**config.mk**
```make
export PLATFORM = ihp-sg13g2
export DESIGN_NAME = seq_pattern_tx_flat
export DESIGN_NICKNAME = d
export VERILOG_FILES = /design/src/rtl/seq_pattern_tx_pkg.sv /design/src/rtl/seq_pattern_tx_if.sv /design/src/rtl/seq_pattern_tx_shift.sv /design/src/rtl/seq_pattern_tx.sv /design/src/flat_wrapper.sv
export SDC_FILE = /design/constraint.sdc
export NUM_CORES = 1
export LEC_CHECK = 0
export ABC_CLOCK_PERIOD_IN_PS = 1600
export BUFFER_PORTS_ARGS = -buffer_cell sg13g2_buf_2
export CELL_PAD_IN_SITES_DETAIL_PLACEMENT = 0
export CELL_PAD_IN_SITES_GLOBAL_PLACEMENT = 2
export CORE_MARGIN = 22
export CORE_UTILIZATION = 38
export DETAILED_ROUTE_END_ITERATION = 16
export GPL_TIMING_DRIVEN = 0
export PLACE_DENSITY = 0.8
export SYNTH_ARGS = -nofsm -noshare
export SYNTH_HDL_FRONTEND = slang
export SYNTH_SLANG_ARGS = --single-unit
```
**constraint.sdc**
```tcl
create_clock -name clk -period 1.6 [get_ports clk]
set_clock_uncertainty 0.1 [all_clocks]
set_input_delay 0.16 -clock clk [delete_from_list [all_inputs] [get_ports clk]]
set_output_delay 0.16 -clock clk [all_outputs]
set_load 0.01 [all_outputs]
```
**src/rtl/seq_pattern_tx_pkg.sv**
```systemverilog
// Shared types and default widths for the serial pattern transmitter.
package seq_tx_pkg;
    localparam int DEF_PAT_W = 4;
    localparam int DEF_CNT_W = 4;

    typedef enum logic [1:0] {
        IDLE = 2'd0,
        SEND = 2'd1,
        GAP  = 2'd2,
        DONE = 2'd3
    } state_t;
endpackage

```
**src/rtl/seq_pattern_tx_if.sv**
```systemverilog
// Control/configuration inputs and serial outputs of the pattern transmitter.
interface seq_pattern_tx_if
    import seq_tx_pkg::*;
#(
    parameter int PAT_W = DEF_PAT_W,
    parameter int CNT_W = DEF_CNT_W
) ();
    logic             start;
    logic             stop;
    logic [PAT_W-1:0] pattern;
    logic [CNT_W-1:0] repeat_n;
    logic [CNT_W-1:0] gap;
    logic             x;
    logic             bit_valid;
    logic             busy;
    logic             done;

    modport master (
        output start, stop, pattern, repeat_n, gap,
        input  x, bit_valid, busy, done
    );

    modport slave (
        input  start, stop, pattern, repeat_n, gap,
        output x, bit_valid, busy, done
    );
endinterface

```
**src/rtl/seq_pattern_tx_shift.sv**
```systemverilog
// Loadable MSB-first shift register with bit index; last_bit marks the final bit of a pattern.
module seq_tx_shift
    import seq_tx_pkg::*;
#(
    parameter int PAT_W = DEF_PAT_W
) (
    input  logic             clk,
    input  logic             reset,
    input  logic             load,
    input  logic             shift,
    input  logic [PAT_W-1:0] load_val,
    output logic             msb,
    output logic             last_bit
);
    localparam int IDX_W = $clog2(PAT_W);
    localparam logic [IDX_W-1:0] LAST_IDX = IDX_W'(PAT_W - 1);

    logic [PAT_W-1:0] sreg;
    logic [IDX_W-1:0] idx;

    // load wins over shift so a back-to-back repetition restarts cleanly
    always_ff @(posedge clk or posedge reset) begin
        if (reset) begin
            sreg <= '0;
            idx  <= '0;
        end else if (load) begin
            sreg <= load_val;
            idx  <= '0;
        end else if (shift) begin
            sreg <= {sreg[PAT_W-2:0], 1'b0};
            idx  <= last_bit ? '0 : idx + IDX_W'(1);
        end
    end

    assign msb      = sreg[PAT_W-1];
    assign last_bit = (idx == LAST_IDX);
endmodule

```
**src/rtl/seq_pattern_tx.sv**
```systemverilog
// Sends a captured bit pattern repeat_n times, MSB first, with gap idle cycles between repetitions.
// Outputs are decoded from the state register and shift register only.
module seq_pattern_tx
    import seq_tx_pkg::*;
#(
    parameter int PAT_W = DEF_PAT_W,
    parameter int CNT_W = DEF_CNT_W
) (
    input  logic             clk,
    input  logic             reset,
    seq_pattern_tx_if.slave  bus
);
    state_t           state, next_state;
    logic             msb, last_bit, load, shift, start_acc, last_rep;
    logic [PAT_W-1:0] pat_r, load_val;
    logic [CNT_W-1:0] rem_r, gap_r, gap_cnt;

    assign start_acc = (state == IDLE) && bus.start && !bus.stop;
    assign last_rep  = (rem_r == CNT_W'(1));
    // on the start edge the captured copy is not yet valid, so load straight from the port
    assign load_val  = (state == IDLE) ? bus.pattern : pat_r;

    always_ff @(posedge clk or posedge reset) begin
        if (reset) state <= IDLE;
        else       state <= next_state;
    end

    always_comb begin
        next_state = state;
        if (bus.stop) begin
            next_state = IDLE;
        end else begin
            case (state)
                IDLE: if (bus.start) next_state = (bus.repeat_n == '0) ? DONE : SEND;
                SEND: if (last_bit) begin
                    if (last_rep)         next_state = DONE;
                    else if (gap_r == '0) next_state = SEND;
                    else                  next_state = GAP;
                end
                GAP:  if (gap_cnt == '0) next_state = SEND;
                DONE: next_state = IDLE;
                default: next_state = IDLE;
            endcase
        end
    end

    always_comb begin
        bus.x         = (state == SEND) && msb;
        bus.bit_valid = (state == SEND);
        bus.busy      = (state != IDLE);
        bus.done      = (state == DONE);
        shift         = (state == SEND);
        load          = (next_state == SEND) && ((state != SEND) || last_bit);
    end

    always_ff @(posedge clk or posedge reset) begin
        if (reset) begin
            pat_r   <= '0;
            rem_r   <= '0;
            gap_r   <= '0;
            gap_cnt <= '0;
        end else begin
            if (start_acc) begin
                pat_r <= bus.pattern;
                rem_r <= bus.repeat_n;
                gap_r <= bus.gap;
            end
            // rem_r is at least 1 whenever SEND is active, so this never underflows
            if (state == SEND && last_bit && !bus.stop)
                rem_r <= rem_r - CNT_W'(1);
            if (state == SEND && next_state == GAP)
                gap_cnt <= gap_r - CNT_W'(1);
            else if (state == GAP && gap_cnt != '0)
                gap_cnt <= gap_cnt - CNT_W'(1);
        end
    end

    seq_tx_shift #(.PAT_W(PAT_W)) u_shift (
        .clk      (clk),
        .reset    (reset),
        .load     (load),
        .shift    (shift),
        .load_val (load_val),
        .msb      (msb),
        .last_bit (last_bit)
    );
endmodule

```
**src/flat_wrapper.sv**
```systemverilog
// flat-port wrapper written by rule: the top's interface ports become plain ports
module seq_pattern_tx_flat import seq_tx_pkg::*;
#(
    parameter int PAT_W = DEF_PAT_W,
    parameter int CNT_W = DEF_CNT_W
)
  (clk, reset, bus_start, bus_stop, bus_pattern, bus_repeat_n, bus_gap, bus_x, bus_bit_valid, bus_busy, bus_done);
  seq_pattern_tx_if #(.PAT_W(PAT_W), .CNT_W(CNT_W)) bus_i ();
  input  logic clk;
  input  logic reset;
  input wire logic [$bits(bus_i.start)-1:0] bus_start;
  input wire logic [$bits(bus_i.stop)-1:0] bus_stop;
  input wire logic [$bits(bus_i.pattern)-1:0] bus_pattern;
  input wire logic [$bits(bus_i.repeat_n)-1:0] bus_repeat_n;
  input wire logic [$bits(bus_i.gap)-1:0] bus_gap;
  output wire logic [$bits(bus_i.x)-1:0] bus_x;
  output wire logic [$bits(bus_i.bit_valid)-1:0] bus_bit_valid;
  output wire logic [$bits(bus_i.busy)-1:0] bus_busy;
  output wire logic [$bits(bus_i.done)-1:0] bus_done;
  assign bus_i.start = bus_start;
  assign bus_i.stop = bus_stop;
  assign bus_i.pattern = bus_pattern;
  assign bus_i.repeat_n = bus_repeat_n;
  assign bus_i.gap = bus_gap;
  assign bus_x = bus_i.x;
  assign bus_bit_valid = bus_i.bit_valid;
  assign bus_busy = bus_i.busy;
  assign bus_done = bus_i.done;
  seq_pattern_tx #(.PAT_W(PAT_W), .CNT_W(CNT_W)) u_core (.clk(clk), .reset(reset), .bus(bus_i));
endmodule
```
After elaboration in Yosys (flattened, before gate mapping)
Index checks and enable logic that the tools add are counted.

Flip-flop bits (word level): 24. Input port bits: 16. Output and inout bits: 4.

$add $sub $neg: 4. Multiplexer cells: 18. Eq/ne operators: 8. Reduce and logical (&&, ||, !) cells: 19.

Operators with widths (number): $mux 4 (7); $mux 2 (10); $logic_not 4->1 (3); $sub 4x1->4 const B (3); $eq 2x2->1 const B (4); $logic_and 1x1->1 (8); $pmux 2 s4 (1); $reduce_bool 2->1 (4); $eq 2x1->1 const B (2); $eq 4x1->1 const B (1); $reduce_bool 4->1 (1); $add 2x1->2 const B (1); $logic_not 2->1 (1); $ne 2x1->1 const B (1); $logic_not 1->1 (1); $logic_or 1x1->1 (1).

Depth between registers and ports, before layout
Gate-level depths: netlist of run 1.

Depth after elaboration: 9. Gate-level depth with buffers: 6. Gate-level depth less buffers: 6.

By module
A second synthesis of run 1 with hierarchy kept.

Cells, all modules: 135. Area, all modules: 2367.8 µm².

By module, submodules not included: seq_pattern_tx (cells an instance 105, area an instance 1830.7 µm², instances 1, sequential area each 881.8 µm²); seq_tx_shift (cells an instance 30, area an instance 537.0 µm², instances 1, sequential area each 293.9 µm²).

Least setup slack after synthesis of run 1
OpenSTA, ideal clock, no wires.

Kind: flip-flop to flip-flop. Start point: register u_core.gap_r[0]. End point: register u_core.u_shift.sreg[1]. Slack: 283 ps. Data required time: 1378 ps. Arrival: 1096 ps. Path buffers: 0. Period minus slack after synthesis: 1317 ps. Library setup time: 122 ps. Cell stages (with the launch flop): 7. Path through: dfrbpq_1 -> nor4_2 -> o21ai_1 -> a221oi_1 -> nand3_1 -> mux2_1 -> mux2_1.

Cells in the longest elaborated chain, start to end: 9. Elaborated cells on any way between the ends: 10.

RTL lines: from (decl) (line seq_pattern_tx.sv:16) `logic [CNT_W-1:0] rem_r, gap_r, gap_cnt;`; from (signal assigned) (line seq_pattern_tx.sv:66) `gap_r <= bus.gap;`; $logic_not 4->1 * (line seq_pattern_tx.sv:37) `else if (gap_r == '0) next_state = SEND;`; $mux 2 * (line seq_pattern_tx.sv:37); $mux 2 * (line seq_pattern_tx.sv:36) `if (last_rep) next_state = DONE;`; $mux 2 * (line seq_pattern_tx.sv:35) `SEND: if (last_bit) begin`; $pmux 2 s4 * (line seq_pattern_tx.sv:33) `case (state)`; $mux 2 * (line seq_pattern_tx.sv:30) `if (bus.stop) begin`; $eq 2x1->1 * (line seq_pattern_tx.sv:53) `load = (next_state == SEND) && ((state != SEND) || last_bit);`; $logic_and 1x1->1 * (line seq_pattern_tx.sv:53); $mux 4 / $reduce_bool 2->1 (equally long branches); to (signal assigned) (line seq_pattern_tx_shift.sv:27) `sreg <= load_val;`; to (signal assigned) (line seq_pattern_tx_shift.sv:30) `sreg <= {sreg[PAT_W-2:0], 1'b0};`; to (decl) (line seq_pattern_tx_shift.sv:18) `logic [PAT_W-1:0] sreg;`.

Mark *: on every way between the ends. The rest lies on a longest branch, timed or not. A chain may end at the register's enable or synchronous reset.

Worst setup path after layout of run 1
Start point: register u_core.gap_r[0]. End point: register u_core.u_shift.idx[1].

Cells in the longest elaborated chain, start to end: 9. Elaborated cells on any way between the ends: 10.

RTL lines: $logic_not 4->1 * (line seq_pattern_tx.sv:37); $mux 2 * (line seq_pattern_tx.sv:37); $mux 2 * (line seq_pattern_tx.sv:36); $mux 2 * (line seq_pattern_tx.sv:35); $pmux 2 s4 * (line seq_pattern_tx.sv:33); $mux 2 * (line seq_pattern_tx.sv:30); $eq 2x1->1 * (line seq_pattern_tx.sv:53); $logic_and 1x1->1 * (line seq_pattern_tx.sv:53); $mux 2 / $reduce_bool 2->1 (equally long branches); to (signal assigned) (line seq_pattern_tx_shift.sv:31) `idx <= last_bit ? '0 : idx + IDX_W'(1);`; to (decl) (line seq_pattern_tx_shift.sv:19) `logic [IDX_W-1:0] idx;`.

Marks and branches as above.

==> results.yml, run 1 <==
sta:
  timing.final.crit_period_ps: 1458
  slew_viol_final: 0
  setup_violations: 0
  final.period_utilization_pct: 91.14
  tightestPinTransition_ps: 290.9
  drv_fanout: 0
  hold_violations: 0
  fmax_ghz: 0.6857
  relSlewSlack_pct: 88.40
  final.setup.tns_ps: 0
  rsz0062_at_grt: "no"
clocking:
  cts_buffers: 5
  cts-root-buf: "buf_4"
  cts_tree: "done"
  htree_levels: 2
  clockBufferDepth: 2
  insertion_delay_ps: 190
  cts.clk_slew.worst_paths_ps: 40
  cts.sinks: 24
  cts_hold_buf: 0
worst_setup_path:
  start_kind: "register"
  crit_top_cell: "o21ai_1"
  endpoint_kind: "register"
  cp.arrival_ps: 1430
  crit_required_ps: 1570
  slowest_stage: "a21oi_1"
  slowest_delay_ps: 280
  crit_chain: "nor4_2 -> o21ai_1 -> a221oi_1 -> a21oi_1 -> o21ai_1 -> o21ai_1"
  critPathMaxFanout: 6
  criticalPathCategory: "register to register"
yosys:
  yosysWarnings: 1
  ys_top_cells_by_area: "dfrbpq_1, mux2_1, o21ai_1, nor2_1, a21oi_1"
  syn_area_per_cell_sq_um: 17.75
  syn_area_sq_um: 2342
  synth_top_area_cell: "dfrbpq_1"
  synth_cell_types: 22
  synth_top_area_share_pct: 50.20
  synthCells: 132
  yosysSeqAreaShare_pct: 50.20
  ys_ff_latch: 24
  synth_nets: 148
die:
  die_y_microns: 122.5
  initial_core_util_pct: 39.60
  pin_count: 20
  dieArea_sq_um: 15010
  tap_cells: 0
  core_area_sq_um: 5915
  fp-row-count: 20
  die_w_microns: 122.5
finish:
  drive_gt1_share_pct: 17.18
  multiInputGateArea_sq_um: 1112
  fin_util_pct: 44.72
  n_antenna_cell: 0
  nFillCells: 378
  area_delta_synth_final_pct: 12.94
  nets: 181
  regArea_sq_um: 1176
routing:
  metal4_length_microns: 9
  drtAntennaViolNets: 0
  wire_per_inst_microns: 25.21
  num_vias: 980
  drc_errors: 0
  metal3_length_microns: 1883
  via_per_inst: 6.012
  drtPass1Iterations: 4
  drt-metal2-wl_microns: 2217
  wl_microns: 4110
  drtIter0Drc: 31
global_routing:
  grt_pass1_wl_microns: 6645
  grt_max_degree: 9
  grt_pass1_vias: 1077
  antenna_found_initial: 0
  grtUsageTotal_pct: 3.946
  grt_overflow: 0
pwr:
  cellLeakagePower_nw: 212.6
  swShare_pct: 21.92
  pwr-share-seq_pct: 65.4
  vdd.ir_drop.worst_mv: 4.324
  power.internal_mw: 1.394
  power_frac_comb_pct: 21.4
  power.share.clock_pct: 13.2
  power.switching_mw: 0.3914
  p_per_area_nw_per_um2: 675.0
outcome:
  status: "finished, final reports clean"
placement:
  dp_hpwl_microns: 3305
  gp_congestion: 0.5074
  port-buffer-count: 18
flow_run:
  maxCapViolCount: 0
worst_hold_path:
  hold_class: "input port to register"
[cells by family (layout without fill, tap and decap cells)]
logic type,Yosys count,after routing,synth area share (%)
AO/OA/AOI/OAI,29,29,11.93
AND/OR/NAND/NOR,47,47,18.05
XOR/XNOR,2,2,1.239
buffers and inverters,9,40,2.324
flip-flops,24,24,50.20
multiplexers,21,21,16.27
[path summary, 6_finish.rpt]
kind / cells past startpoint / slack, ps / start / endpoint
min in group asynchronous: 4 / 360 / reset / u_core.u_shift.sreg[3]
setup / recovery: 6 / 140 / u_core.gap_r[0] / u_core.u_shift.idx[1]
hold reg to reg: 2 / 190 / u_core.u_shift.sreg[0] / u_core.u_shift.sreg[0]
hold / removal: 3 / 50 / bus_repeat_n[3] / u_core.rem_r[3]
max in group asynchronous: 4 / 900 / reset / u_core.rem_r[2]
setup reg to reg: 6 / 140 / u_core.gap_r[0] / u_core.u_shift.idx[1]
[cell usage in the layout (no fill, tap or decap), types with 2 or more instances in the layout]
cell type and count:
buf_1 9, nor4_2 2, o21ai_1 14, or2_1 2
a21oi_1 10, and2_1 5, nand2_1 6, mux2_1 21
a21o_1 2, nor4_1 2, buf_2 19, inv_1 6
nand3_1 3, dfrbpq_1 24, nor2_1 13, nor2b_1 5
buf_4 6, a22oi_1 2, nand2b_1 7
[cell usage after synthesis]
| library cell | instances |
|---|---|
| dfrbpq_1 | 24 |
| mux2_1 | 21 |
| o21ai_1 | 14 |
| nor2_1 | 13 |
| a21oi_1 | 10 |
| nand2b_1 | 7 |
| inv_1 | 6 |
| nand2_1 | 6 |
| and2_1 | 5 |
| nor2b_1 | 5 |
| buf_1 | 3 |
| nand3_1 | 3 |
| a21o_1 | 2 |
| a22oi_1 | 2 |
| nor4_1 | 2 |
| nor4_2 | 2 |
| or2_1 | 2 |
| a221oi_1 | 1 |
| nor2_2 | 1 |
| nor3_1 | 1 |
| xnor2_1 | 1 |
| xor2_1 | 1 |
[final cells by class]
class | count | area share (%)
plain buffers | 3 | 0.8230
clock buffers | 5 | 2.743
inverters | 6 | 1.235
multi-input cells | 99 | 42.04
flip-flops and latches | 24 | 44.44
repair buffers | 26 | 8.711
[sequential cells by signal (all words and copies together), names as in the netlist]
name	count
u_core.u_shift.sreg	4
u_core.pat_r	4
u_core.rem_r	4
u_core.state	2
u_core.gap_r	4
u_core.gap_cnt	4
u_core.u_shift.idx	2
[critical path, delay by kind of cell, from the launching register on]
kind / cells / cell delay [ps]
flops: 1 / 230
simple gates: 1 / 190
compound gates: 5 / 820
[power by group through the flow]
stage / combinational [mW] / clock, mW / sequential (mW)
2_1_floorplan: 0.298 / 0 / 1.15
3_3_place_gp: 0.364 / 0 / 1.17
3_5_place_dp: 0.377 / 0 / 1.18
4_1_cts: 0.381 / 0.244 / 1.17
5_1_grt: 0.421 / 0.267 / 1.19
6_report: 0.382 / 0.236 / 1.17
[layer usage]
metal   up-vias  GRT usage (%)  part of all wire, %
Metal3        6          6.480                   46
Metal2      430          9.689                   54
Metal5        -              0                    0
Metal4        0              0                 0.22
Metal1      544              -                    -
[through the flow]
step	setup slack, ps	power (mW)	hold slack [ps]	area [sq um]	cells
2_1_floorplan	282.7	1.446	158.6	2342	132
3_3_place_gp	87.90	1.534	173.1	2506	150
3_5_place_dp	59.78	1.554	176.2	2556	157
4_1_cts	53.45	1.793	44.59	2629	162
5_1_grt	32.75	1.873	46.08	2645	163
6_report	141.7	1.786	49.60	2645	163
[what timing repair did]
item / 4_1_cts / 5_1_grt
endpoints found under the setup margin: 0 / 6
gates resized for setup: 0 / 1
setup buffers: 0 / 1
Note: power is estimated with default switching activity, not from simulation.
==> run 2, diff against run 1 <==
--- a/config.mk
+++ b/config.mk
@@ -13,7 +13,7 @@
 export CORE_UTILIZATION = 38
 export DETAILED_ROUTE_END_ITERATION = 16
 export GPL_TIMING_DRIVEN = 0
-export PLACE_DENSITY = 0.8
+export PLACE_DENSITY_LB_ADDON = 0.1
 export SYNTH_ARGS = -nofsm -noshare
 export SYNTH_HDL_FRONTEND = slang
 export SYNTH_SLANG_ARGS = --single-unit
==> run 2 against run 1 <==
  * Largest power group unchanged
  * Via count down 0.61%
  * Register-to-register slack about the same
  * Critical endpoint is now u_core.u_shift.sreg[2]
  * Flip-flop and latch count did not move
  * Critical path type unchanged
==> results.yml, run 2 (synthesis gave the netlist of run 1 again) <==
clocking:
  htree_levels: 2
  cts_buffers: 5
  clockBufferDepth: 2
  cts.clk_slew.worst_paths_ps: 50
  cts_hold_buf: 0
  cts_tree: "done"
  cts-root-buf: "buf_4"
  insertion_delay_ps: 190
  cts.sinks: 24
worst_setup_path:
  r2r_setup_slack_ps: 150
  cp.arrival_ps: 1430
  crit_required_ps: 1570
  worst_r2r_startpoint: "u_core.gap_r[0]"
  start_kind: "register"
  reg2reg_to: "u_core.u_shift.sreg[2]"
  critPathMaxFanout: 6
  endpoint_kind: "register"
  r2r_cells: 7
  criticalPathCategory: "register to register"
die:
  die_w_microns: 122.5
  pin_count: 20
  dieArea_sq_um: 15010
  die_y_microns: 122.5
  initial_core_util_pct: 39.60
  fp-row-count: 20
  tap_cells: 0
  core_area_sq_um: 5915
routing:
  wl_microns: 4037
  via_per_inst: 6.012
  drtIter0Drc: 22
  drtAntennaViolNets: 0
  wire_per_inst_microns: 24.92
  drc_errors: 0
  num_vias: 974
  drtPass1Iterations: 3
sta:
  whs_ps: 29.61
  final.period_utilization_pct: 90.90
  fmax_ghz: 0.6876
  hold_violations: 0
  drv_fanout: 0
  timing.final.crit_period_ps: 1454
  slew_viol_final: 0
  tightestPinTransition_ps: 299.9
  final.setup.tns_ps: 0
  setup_violations: 0
  rsz0062_at_grt: "no"
  relSlewSlack_pct: 88.04
finish:
  nets: 180
  final_cell_mix: "dfrbpq_1, mux2_1, buf_2, o21ai_1, nor2_1"
  nFillCells: 365
  stdcell_count: 162
  n_antenna_cell: 0
  drive_gt1_share_pct: 17.28
  final_common_cell: "dfrbpq_1"
  area_delta_synth_final_pct: 12.63
global_routing:
  grt_max_degree: 9
  grt_use_metal3_pct: 6.735
  grt_overflow: 0
  metal2_usage_pct: 8.828
  busiest_layer: "Metal2"
  grt_pass1_vias: 1042
  gr-usage-metal4_pct: 0
  grt_pass1_wl_microns: 6379
  antenna_found_initial: 0
  grtUsageTotal_pct: 3.833
pwr:
  pwr-share-seq_pct: 65.5
  vdd.ir_drop.worst_mv: 4.229
  cellLeakagePower_nw: 216.1
  power.switching_mw: 0.3827
  p_per_area_nw_per_um2: 673.3
  p_total_mw: 1.776
  power.share.clock_pct: 13.4
  power.internal_mw: 1.393
  power_frac_comb_pct: 21.0
  swShare_pct: 21.55
flow_run:
  maxCapViolCount: 0
worst_hold_path:
  worstHoldStart: "bus_repeat_n[3]"
  hold_class: "input port to register"
  hold-path-endpoint: "u_core.rem_r[3]"
  hold-path-cell-count: 3
placement:
  dp_hpwl_microns: 3202
  place_inst: 156
  gp_congestion: 0.4832
  port-buffer-count: 18
outcome:
  status: "finished, final reports clean"
## run 2: area by class of cell
| cell class | instances | area (sq um) | area share [%] |
|---|---|---|---|
| multi-input combinational | 99 | 1112 | 42.16 |
| timing repair buffer | 25 | 223.2 | 8.459 |
| sequential | 24 | 1176 | 44.57 |
| inverter | 6 | 32.66 | 1.238 |
| buffer | 3 | 21.77 | 0.8253 |
| clock buffer | 5 | 72.58 | 2.751 |
## run 2: layer usage
layer	wire length [microns]	vias up	share of wire, %
Metal3	1931	2	48
Metal1	-	540	-
Metal5	0	-	0
Metal4	2	0	0.050
Metal2	2103	432	52
## run 2: worst max path at each step
stage / cells past startpoint / end / slack, ps / from
after floorplan: 6 / u_core.u_shift.sreg[1] / 280 / u_core.gap_r[0]
after global placement: 6 / u_core.u_shift.sreg[2] / 50 / u_core.gap_r[0]
after detailed placement: 6 / u_core.u_shift.sreg[2] / 50 / u_core.gap_r[0]
after CTS: 6 / u_core.u_shift.sreg[2] / 30 / u_core.gap_r[0]
after global routing: 6 / u_core.pat_r[1] / 30 / u_core.state[1]
final: 7 / u_core.u_shift.sreg[2] / 150 / u_core.gap_r[0]
## run 2: power by group through the flow
stage | Combinational [mW] | Clock, mW | Sequential (mW)
6_report | 0.373 | 0.239 | 1.16
5_1_grt | 0.414 | 0.274 | 1.18
4_1_cts | 0.374 | 0.248 | 1.17
3_5_place_dp | 0.371 | 0 | 1.17
3_3_place_gp | 0.363 | 0 | 1.17
2_1_floorplan | 0.298 | 0 | 1.15
## run 2: metrics by stage
step	setup WS [ps]	instance area (sq um)	util, %
floorplan	282.7	2342	-
global placement	53.26	2506	42.36
detailed placement	53.07	2549	43.10
CTS	27.48	2622	44.33
global route	28.03	2638	44.60
finish	145.6	2638	44.60
## run 2: worst max-delay path, cell delays in order, from the launching register on
cell      delay (ps)
dfrbpq_1         240
nor4_2           210
o21ai_1           80
a221oi_1         210
nand3_1          140
buf_4            110
mux2_1           130
mux2_1           120
## run 2: what timing repair did
| action | CTS | global route |
|---|---|---|
| gates resized for setup | 0 | 1 |
| endpoints found under the hold margin | 0 | 0 |
| endpoints found under the setup margin | 0 | 10 |
| setup buffers | 0 | 1 |
==> run 3, diff against run 2 <==
--- a/config.mk
+++ b/config.mk
@@ -5,7 +5,7 @@
 export SDC_FILE = /design/constraint.sdc
 export NUM_CORES = 1
 export LEC_CHECK = 0
-export ABC_CLOCK_PERIOD_IN_PS = 1600
+export ABC_CLOCK_PERIOD_IN_PS = 1490
 export BUFFER_PORTS_ARGS = -buffer_cell sg13g2_buf_2
 export CELL_PAD_IN_SITES_DETAIL_PLACEMENT = 0
 export CELL_PAD_IN_SITES_GLOBAL_PLACEMENT = 2
==> constraint.sdc (replaced) <==
create_clock -name clk -period 1.49 [get_ports clk]
set_clock_uncertainty 0.1 [all_clocks]
set_input_delay 0.149 -clock clk [delete_from_list [all_inputs] [get_ports clk]]
set_output_delay 0.149 -clock clk [all_outputs]
set_load 0.01 [all_outputs]
==> run 3 against run 2 <==
  * Total power increased by 8.0%
  * Critical path type unchanged
  * Sequential power grew 8%
  * Clock power up 7%
  * Global-route usage about the same
  * First-iteration DRC count rose by 32%
  * Critical path depth unchanged
  * Fmax up 2.5%
  * Setup slack got worse by 74 ps
  * Combinational power is 11% higher
  * Largest cell class unchanged
  * Cell count grew 3.1%
  * Flip-flop and latch count unchanged
  * Highest routed layer unchanged
==> results.yml, run 3 (synthesis gave the netlist of run 1 again) <==
flow_run:
  maxCapViolCount: 0
pwr:
  vdd.ir_drop.worst_mv: 3.981
  p_per_area_nw_per_um2: 713.9
  p_total_mw: 1.918
  cellLeakagePower_nw: 212.9
worst_setup_path:
  slowest_stage: "dfrbpq_1"
  endpoint_kind: "register"
  cp.arrival_ps: 1390
  worst_r2r_startpoint: "u_core.gap_r[1]"
  path_buf_inv: 1
  r2r_setup_slack_ps: 70
  crit_chain: "nor4_2 -> o21ai_1 -> a221oi_1 -> nand3_1 -> buf_4 -> mux2_1 -> mux2_1"
  slowest_delay_ps: 220
  crit_top_cell: "mux2_1"
  reg2reg_to: "u_core.u_shift.sreg[2]"
  r2r_cells: 7
  crit_required_ps: 1460
  critPathMaxFanout: 5
  start_kind: "register"
  cp_top_family: "simple AND/OR/NAND/NOR gates"
  criticalPathCategory: "register to register"
finish:
  drive_gt1_share_pct: 18.56
  n_antenna_cell: 0
  nets: 185
  final_cell_mix: "dfrbpq_1, mux2_1, buf_2, o21ai_1"
  final_common_cell: "dfrbpq_1"
  stdcell_area_sq_um: 2687
  area_delta_synth_final_pct: 14.72
clocking:
  cts_tree: "done"
  insertion_delay_ps: 190
  clockBufferDepth: 2
  cts_hold_buf: 0
  cts.sinks: 24
  cts_buffers: 5
  cts.clk_slew.worst_paths_ps: 50
  htree_levels: 2
  cts-root-buf: "buf_4"
outcome:
  status: "finished, final reports clean"
sta:
  final.period_utilization_pct: 95.20
  drv_fanout: 0
  hold_violations: 0
  tightestPinTransition_ps: 238.8
  slew_viol_final: 0
  setup_violations: 0
  worst_slack_ps: 71.50
  relSlewSlack_pct: 90.48
  fmax_ghz: 0.7050
  timing.final.crit_period_ps: 1418
placement:
  postPlaceCellArea_sq_um: 2549
  gp_congestion: 0.4832
  preCtsSetupSlack_ps: -56.93
  dp_hpwl_microns: 3202
  port-buffer-count: 18
die:
  tap_cells: 0
  die_y_microns: 122.5
  die_w_microns: 122.5
  fp-row-count: 20
  dieArea_sq_um: 15010
  initial_core_util_pct: 39.60
  pin_count: 20
  core_area_sq_um: 5915
global_routing:
  grt_pass1_vias: 1052
  grtUsageTotal_pct: 3.847
  grt_overflow: 0
  gr-usage-metal4_pct: 0
  grt_pass1_wl_microns: 6415
  busiest_layer: "Metal2"
  grt_use_metal3_pct: 6.711
  antenna_found_initial: 0
  grt_max_degree: 9
  metal2_usage_pct: 8.920
worst_hold_path:
  hold_class: "input port to register"
  worstHoldStart: "bus_repeat_n[3]"
  hold-path-cell-count: 3
  hold-path-endpoint: "u_core.rem_r[3]"
routing:
  wl_microns: 4054
  via_per_inst: 5.982
  drc_errors: 0
  num_vias: 999
  drtIter0Drc: 29
  drtPass1Iterations: 4
  wire_per_inst_microns: 24.28
  drtAntennaViolNets: 0
-- run 3: final cells by class --
type / instances / area, sq um
plain buffers: 3 / 21.77
clock buffers: 5 / 72.58
fillers: 366 / 3228
inverters: 6 / 32.66
multi-input cells: 99 / 1125
flip-flops and latches: 24 / 1176
repair buffers: 30 / 259.5
-- run 3: metal layers --
layer	vias to the layer above	routed length, microns
Metal2	442	2135
Metal5	-	0
Metal3	6	1905
Metal1	551	-
Metal4	0	12
-- run 3: repair_timing --
action	4_1_cts	5_1_grt
cloned	0	0
setup buffers	1	5
resized for setup	1	3
setup endpoints to repair	10	14
pin swaps	1	3
-- run 3: metrics by stage --
step                utilization (%)  hold slack [ps]  setup TNS (ps)  cells
finish                        45.43            19.61               0    167
global route                  45.43            20.76          -23.89    167
CTS                           44.60            15.57               0    162
detailed placement            43.10            177.0          -441.4    156
global placement              42.36            173.6          -161.6    150
floorplan                         -            147.6               0    132
-- run 3: power breakdown --
part           internal (mW)  switching (mW)
sequential              1.14           0.111
combinational          0.240           0.172
clock                  0.124           0.131
total                   1.50           0.415
-- run 3: worst max-delay path by stage --
stage	start	endpoint	depth (start not counted)
after floorplan	u_core.gap_r[0]	u_core.u_shift.sreg[1]	6
after global placement	u_core.gap_r[0]	u_core.u_shift.sreg[2]	6
after detailed placement	u_core.gap_r[0]	u_core.u_shift.sreg[2]	6
after CTS	u_core.gap_r[0]	u_core.u_shift.idx[1]	6
after global routing	u_core.gap_r[1]	u_core.u_shift.sreg[1]	7
final	u_core.gap_r[1]	u_core.u_shift.sreg[2]	7
-- run 3: worst reg2reg max path: cells and delay by family, from the launching register on --
kind,cells,stage delay [ps]
muxes,2,250
AOI/OAI and AO/OA,2,300
DFF,1,220
buffers and inverters,1,110
and+or+nand+nor,2,320
